==> src/rtl/hazard_unit_pkg.sv <==
// hazard_unit_pkg: shared shadow-entry types, forwarding selects and the hazard match helper
// for the LEGv8 hazard unit.
package hazard_unit_pkg;

   // Shadow register fields are stored at this width, so REG_AW may not exceed it.
   localparam int RA_W         = 8;
   localparam int ZERO_REG_DEF = 31;

   localparam logic [1:0] FWD_REG   = 2'b00;
   localparam logic [1:0] FWD_EXMEM = 2'b10;
   localparam logic [1:0] FWD_MEMWB = 2'b01;

   typedef struct packed {
      logic            v;
      logic [RA_W-1:0] rd;
      logic            regwrite;
      logic            memread;
   } hz_dst_t;

   typedef struct packed {
      logic [RA_W-1:0] rs1;
      logic [RA_W-1:0] rs2;
      logic            use1;
      logic            use2;
   } hz_src_t;

   function automatic logic hz_match(input hz_dst_t e, input logic [RA_W-1:0] r, input logic u,
                                     input logic [RA_W-1:0] zr);
      return u && e.v && e.regwrite && (e.rd != zr) && (e.rd == r);
   endfunction

endpackage

==> src/rtl/hazard_unit_sat_counter.sv <==
// sat_counter: event counter that sticks at all-ones instead of wrapping.
module sat_counter #(
   parameter int CNT_W = 32
) (
   input  logic             clock,
   input  logic             reset,
   input  logic             en,
   output logic [CNT_W-1:0] cnt
);

   always_ff @(posedge clock or posedge reset)
      if (reset) cnt <= '0;
      else if (en && !(&cnt)) cnt <= cnt + 1'b1;

endmodule

==> src/rtl/hazard_unit.sv <==
// hazard_unit: load-use stall, EX operand forwarding and taken-branch flush control for the
// five-stage LEGv8 pipeline, tracking ID/EX, EX/MEM and MEM/WB in private shadow registers.
module hazard_unit
   import hazard_unit_pkg::*;
#(
   parameter int REG_AW   = 5,
   parameter int ZERO_REG = ZERO_REG_DEF,
   parameter int BR_FLUSH = 3,
   parameter int FWD_EN   = 1,
   parameter int CNT_W    = 32
) (
   input  logic              clock,
   input  logic              reset,
   input  logic              id_valid,
   input  logic [REG_AW-1:0] id_rs1,
   input  logic [REG_AW-1:0] id_rs2,
   input  logic              id_use1,
   input  logic              id_use2,
   input  logic [REG_AW-1:0] id_rd,
   input  logic              id_regwrite,
   input  logic              id_memread,
   input  logic              br_taken,
   output logic              pc_write,
   output logic              if_id_write,
   output logic              idex_bubble,
   output logic              flush_if_id,
   output logic              flush_id_ex,
   output logic              flush_ex_mem,
   output logic [1:0]        fwd_a,
   output logic [1:0]        fwd_b,
   output logic [CNT_W-1:0]  stall_cnt,
   output logic [CNT_W-1:0]  flush_cnt
);

   localparam logic [RA_W-1:0] ZR = RA_W'(ZERO_REG);

   if (BR_FLUSH < 1 || BR_FLUSH > 3 || REG_AW > RA_W) begin : g_bad_param
      $error("hazard_unit: illegal parameterisation");
   end

   hz_dst_t s_idex, s_exmem, s_memwb;
   hz_src_t s_src;
   logic [RA_W-1:0] rs1, rs2;
   logic hit_ex, hit_mem, hit_wb, load_use, raw_any, stall, idv;

   always_comb begin
      rs1 = RA_W'(id_rs1);
      rs2 = RA_W'(id_rs2);
      hit_ex  = hz_match(s_idex, rs1, id_use1, ZR) || hz_match(s_idex, rs2, id_use2, ZR);
      hit_mem = hz_match(s_exmem, rs1, id_use1, ZR) || hz_match(s_exmem, rs2, id_use2, ZR);
      hit_wb  = hz_match(s_memwb, rs1, id_use1, ZR) || hz_match(s_memwb, rs2, id_use2, ZR);
      load_use = id_valid && s_idex.memread && hit_ex;
      raw_any  = id_valid && (hit_ex || hit_mem || hit_wb);
      stall = (FWD_EN != 0 ? load_use : raw_any) && !br_taken;
      idv = id_valid && !stall && !br_taken;
      pc_write     = !stall;
      if_id_write  = !stall;
      idex_bubble  = stall;
      flush_if_id  = br_taken;
      flush_id_ex  = br_taken && (BR_FLUSH >= 2);
      flush_ex_mem = br_taken && (BR_FLUSH == 3);
      // EX/MEM is checked first: it holds the younger of two writers to the same register.
      fwd_a = FWD_EN == 0                                 ? FWD_REG   :
              hz_match(s_exmem, s_src.rs1, s_src.use1, ZR) ? FWD_EXMEM :
              hz_match(s_memwb, s_src.rs1, s_src.use1, ZR) ? FWD_MEMWB : FWD_REG;
      fwd_b = FWD_EN == 0                                 ? FWD_REG   :
              hz_match(s_exmem, s_src.rs2, s_src.use2, ZR) ? FWD_EXMEM :
              hz_match(s_memwb, s_src.rs2, s_src.use2, ZR) ? FWD_MEMWB : FWD_REG;
   end

   // Source-use bits follow the entry's valid so a bubble never requests forwarding.
   always_ff @(posedge clock or posedge reset)
      if (reset) begin
         s_idex  <= '0;
         s_exmem <= '0;
         s_memwb <= '0;
         s_src   <= '0;
      end else begin
         s_memwb   <= s_exmem;
         s_memwb.v <= s_exmem.v && !flush_ex_mem;
         s_exmem   <= s_idex;
         s_exmem.v <= s_idex.v && !flush_id_ex;
         s_idex    <= '{idv, RA_W'(id_rd), id_regwrite, id_memread};
         s_src     <= '{rs1, rs2, id_use1 && idv, id_use2 && idv};
      end

   sat_counter #(.CNT_W(CNT_W)) u_stall_cnt (
      .clock(clock), .reset(reset), .en(stall), .cnt(stall_cnt)
   );

   sat_counter #(.CNT_W(CNT_W)) u_flush_cnt (
      .clock(clock), .reset(reset), .en(br_taken), .cnt(flush_cnt)
   );

endmodule

==> config.mk <==
export PLATFORM = asap7
export DESIGN_NAME = hazard_unit
export DESIGN_NICKNAME = d
export VERILOG_FILES = /design/src/rtl/hazard_unit_pkg.sv /design/src/rtl/hazard_unit_sat_counter.sv /design/src/rtl/hazard_unit.sv
export SDC_FILE = /design/constraint.sdc
export NUM_CORES = 1
export LEC_CHECK = 0
export ABC_AREA = 1
export BUFFER_PORTS_ARGS = -buffer_cell BUFx2_ASAP7_75t_R
export CORE_MARGIN = 0.5
export CORE_UTILIZATION = 63
export CORNER = BC
export DETAILED_ROUTE_END_ITERATION = 10
export PLACE_DENSITY = 0.9
export SLEW_MARGIN = 20
export SYNTH_ARGS = -nofsm -noshare
export SYNTH_HDL_FRONTEND = slang
export SYNTH_SLANG_ARGS = --single-unit
==> constraint.sdc <==
# times in ps, capacitances in fF
create_clock -name clock -period 683 [get_ports clock]
set_input_delay 136.6 -clock clock [delete_from_list [all_inputs] [get_ports clock]]
set_output_delay 136.6 -clock clock [all_outputs]
set_load 2 [all_outputs]
==> Implementation_results.wiki <==
{| class="wikitable"
! Metric !! Value
|-
| First-pass iteration count of the detailed router || 6
|-
| HPWL after DPL || 1.20 mm
|-
| Count of routing violations after the opening detailed-route iteration || 98
|-
| Total wirelength of the detailed-routed design || 1.57 mm
|-
| Critical path class || input pin to primary output
|-
| Top Usage Layer GRT || M2
|-
| Share of the synthesized area in the top cell type || 0.402
|-
| Global-route wire length before repair || 2.63 mm
|-
| Initial cell density of the core || 0.646
|-
| Register bit count reported by yosys || 98
|-
| Core region area || 143 µm²
|-
| Fraction of layout instances using a drive strength above 1 || 0.302
|-
| Setup repair after global routing missed its margin || no
|-
| Depth of the CTS H-tree || 3
|-
| Standby leakage power || 54.3 nW
|-
| Diodes inserted || 0
|-
| M2 layer usage reported by global route || 0.253
|-
| GR Overflow Total || 0
|-
| Most Frequent Cell on Critical Path || AND2x2_ASAP7_75t_R
|-
| Slowest cell on the critical path || BUFx3_ASAP7_75t_R
|-
| Max-slew violation count || 0
|-
| Critical Path Fanout Max || 34
|-
| Global Route M4 Usage || 0.0280
|-
| Vias in the first global route || 5778
|-
| Worst Skew || 4.24 ps
|-
| Highest achievable clock rate || 2210 MHz
|-
| Largest net degree at the start of global routing || 69
|-
| Cell types with the largest area share after synthesis || DFFASRHQNx1_ASAP7_75t_R 40%, XOR2x2_ASAP7_75t_R 11%, OAI21x1_ASAP7_75t_R 9.6%
|-
| Post-cts repair resize count || 0
|-
| Worst setup EP type || primary output
|-
| Final Hold Vio Count || 0
|-
| Detailed-route DRC error count || 0
|-
| Die Footprint || 172 µm²
|-
| Sum of negative setup slack || 0 ps
|-
| Worst Setup Start Kind || input pin
|-
| Sequential fraction of the synthesis area || 0.402
|-
| Buffers on Ports || 96
|-
| Number of buffers inserted to repair setup after CTS || 0
|-
| DIE WIDTH || 13.1 µm
|-
| Number of maximum-capacitance constraint violations || 0
|-
| Syn. warnings || 1
|-
| Clock Sinks || 98
|-
| Global router's overall resource usage || 0.116
|-
| Worst setup timing slack at the placement stage || 237 ps
|-
| Per-cell routed wire length || 1.72 µm
|-
| Final RePlAce weighted congestion || 0.560
|-
| CTS tree || done
|-
| Post-synthesis instance area || 92.5 µm²
|-
| Number of top-level pins || 97
|-
| Syn avg cell area || 0.146 µm²
|-
| Arrival time at the worst endpoint || 316 ps
|-
| Post-layout minimum cycle time || 453 ps
|-
| Worst EP required || 546 ps
|-
| Gate family responsible for the most delay along the worst path || buffers and inverters
|-
| Run status || complete, no violations
|-
| Worst path buffer plus inverter count || 4
|-
| Setup ws final || 230 ps
|-
| Total power divided by cell area || 4440 mW/mm²
|-
| Unique cell type count in the Yosys netlist || 35
|-
| Dominant cell type by area after synthesis || DFFASRHQNx1_ASAP7_75t_R
|-
| Share of async-settable or async-resettable flops after synthesis || 1.00
|-
| # nets final || 843
|-
| GR Layer Usage M3 || 0.252
|-
| Period Utilization, post-route || 0.663
|-
| List of cells traversed by the critical path || BUFx2, INVx1, AND2x2, AND2x2, AND2x2, OAI21x1, BUFx3, BUFx2
|-
| Root Buffer || BUFx4_ASAP7_75t_R
|-
| Average via count per standard cell || 6.54
|-
| Maximum root-to-sink buffer count || 2
|-
| Chip Height || 13.1 µm
|-
| Worst Tran Pin Value || 229 ps
|-
| TritonCTS buffer count || 9
|-
| Most common flop cell mapped by yosys || DFFASRHQNx1_ASAP7_75t_R
|-
| Path class of the lowest-slack min-delay path || register to register
|-
| Post-synth top cells || 98 x DFFASRHQNx1_ASAP7_75t_R, 89 x INVx1_ASAP7_75t_R, 80 x NOR2x1_ASAP7_75t_R, 76 x OAI21x1_ASAP7_75t_R, 62 x XOR2x2_ASAP7_75t_R
|-
| Via count of the routed design || 5971
|-
| Cell count after synthesis || 635
|-
| Max VDD drop || 1.39 mV
|-
| Count of filler cells inserted in the layout || 659
|-
| Num rows || 44
|-
| Post-synthesis to final-layout area growth || 15.2%
|-
| Top-count cell post-synth || DFFASRHQNx1_ASAP7_75t_R
|-
| Remaining antenna violation count after routing || 0
|-
| Final core utilization || 0.745
|-
| Post-CTS clock slew at the launch and capture registers of the worst setup and hold paths || 23 ps
|-
| Hold-fix buffer count after cts || 0
|-
| Largest incremental delay on the critical path || 39 ps
|-
| Max-slew headroom || 0.285
|-
| Total of endpoints with negative setup slack in the final report || 0
|-
| Insertion delay of the later-clocked pin in the worst-skew pair || 51 ps
|}
cells by family (layout without fill, tap and decap cells):
group / count (synthesis) / count (layout) / share of synthesized area
AND/OR/NAND/NOR: 245 / 245 / 0.279
buffers and inverters: 123 / 216 / 0.0727
XOR/XNOR: 71 / 71 / 0.123
other: 1 / 98 / 0.000473
flip-flops: 98 / 98 / 0.402
AO/OA/AOI/OAI: 97 / 97 / 0.123
worst register-to-register path, stage delays in order (launching register included):
cell	delay, ps
DFFASRHQNx1_ASAP7_75t_R	55
NOR2x2_ASAP7_75t_R	19
NAND2x2_ASAP7_75t_R	20
NOR3x1_ASAP7_75t_R	28
NAND3x2_ASAP7_75t_R	24
NOR3x1_ASAP7_75t_R	94
NOR2x1_ASAP7_75t_R	38
INVx2_ASAP7_75t_R	50
OAI21x1_ASAP7_75t_R	34
power breakdown:
part           internal, mW  total, mW  switching [mW]
Sequential            0.173      0.197          0.0239
Clock                0.0579      0.139          0.0812
Combinational        0.0622      0.138          0.0753
stage by stage:
stage                     instances  area, µm²  total power, mW  hold WS, ps
after detailed placement        897        104            0.339         33.2
after global routing            913        107            0.488         36.4
after global placement          897        104            0.336         33.1
final                           913        107            0.473         33.1
after CTS                       913        107            0.475         33.3
after floorplan                 732       96.7            0.312         32.7
placed cells by master (no fill, tap or decap), types with 4 or more instances in the layout:
cell type and n:
AND2x2_ASAP7_75t_R 23, AND3x1_ASAP7_75t_R 27, AND4x1_ASAP7_75t_R 7, AOI21x1_ASAP7_75t_R 14, BUFx2_ASAP7_75t_R 96, BUFx4_ASAP7_75t_R 9
DFFASRHQNx1_ASAP7_75t_R 98, INVx1_ASAP7_75t_R 88, INVx2_ASAP7_75t_R 13, NAND2x1_ASAP7_75t_R 40, NAND2x2_ASAP7_75t_R 12, NAND3x1_ASAP7_75t_R 25
NOR2x1_ASAP7_75t_R 80, NOR3x1_ASAP7_75t_R 11, OAI21x1_ASAP7_75t_R 76, OR2x2_ASAP7_75t_R 4, OR4x1_ASAP7_75t_R 6, TIEHIx1_ASAP7_75t_R 98
XNOR2x2_ASAP7_75t_R 9, XOR2x2_ASAP7_75t_R 62
path summary, 6_finish.rpt:
check	startpoint	end	slack, ps	cells after the start
setup / recovery	br_taken	if_id_write	230	8
hold / removal	s_exmem[1]$_DFF_PP0_	s_memwb[1]$_DFF_PP0_	33	1
setup reg to reg	u_stall_cnt.cnt[0]$_DFFE_PP0P_	u_stall_cnt.cnt[23]$_DFFE_PP0P_	307	8
min in group asynchronous	reset	u_stall_cnt.cnt[8]$_DFFE_PP0P_	99	2
hold reg to reg	s_exmem[1]$_DFF_PP0_	s_memwb[1]$_DFF_PP0_	33	1
max in group asynchronous	reset	s_src[4]$_DFF_PP0_	468	3
flip-flops by register name (all words and copies together), names as in the netlist:
register	flops
s_exmem	7
u_stall_cnt.cnt	32
s_idex	8
s_memwb	7
s_src	12
u_flush_cnt.cnt	32
routing by layer:
layer | wire [µm] | vias to the layer above
M1 | - | 2255
M2 | 526 | 3302
M5 | 43 | 0
M3 | 842 | 348
M7 | 0 | -
M4 | 153 | 66
M6 | 0 | 0
layout make-up:
class / instances / area [µm²] / share of cell area
inverters: 101 / 4.61 / 0.0432
clock inverters: 5 / 0.744 / 0.00698
well taps: 88 / 2.57 / 0.0241
tie cells: 98 / 4.29 / 0.0402
repair buffers: 99 / 7.26 / 0.0681
flip-flops and latches: 98 / 37.1 / 0.349
multi-input cells: 413 / 48.6 / 0.456
clock buffers: 11 / 1.39 / 0.0130
No activity file was read; power rests on OpenSTA's default activity.
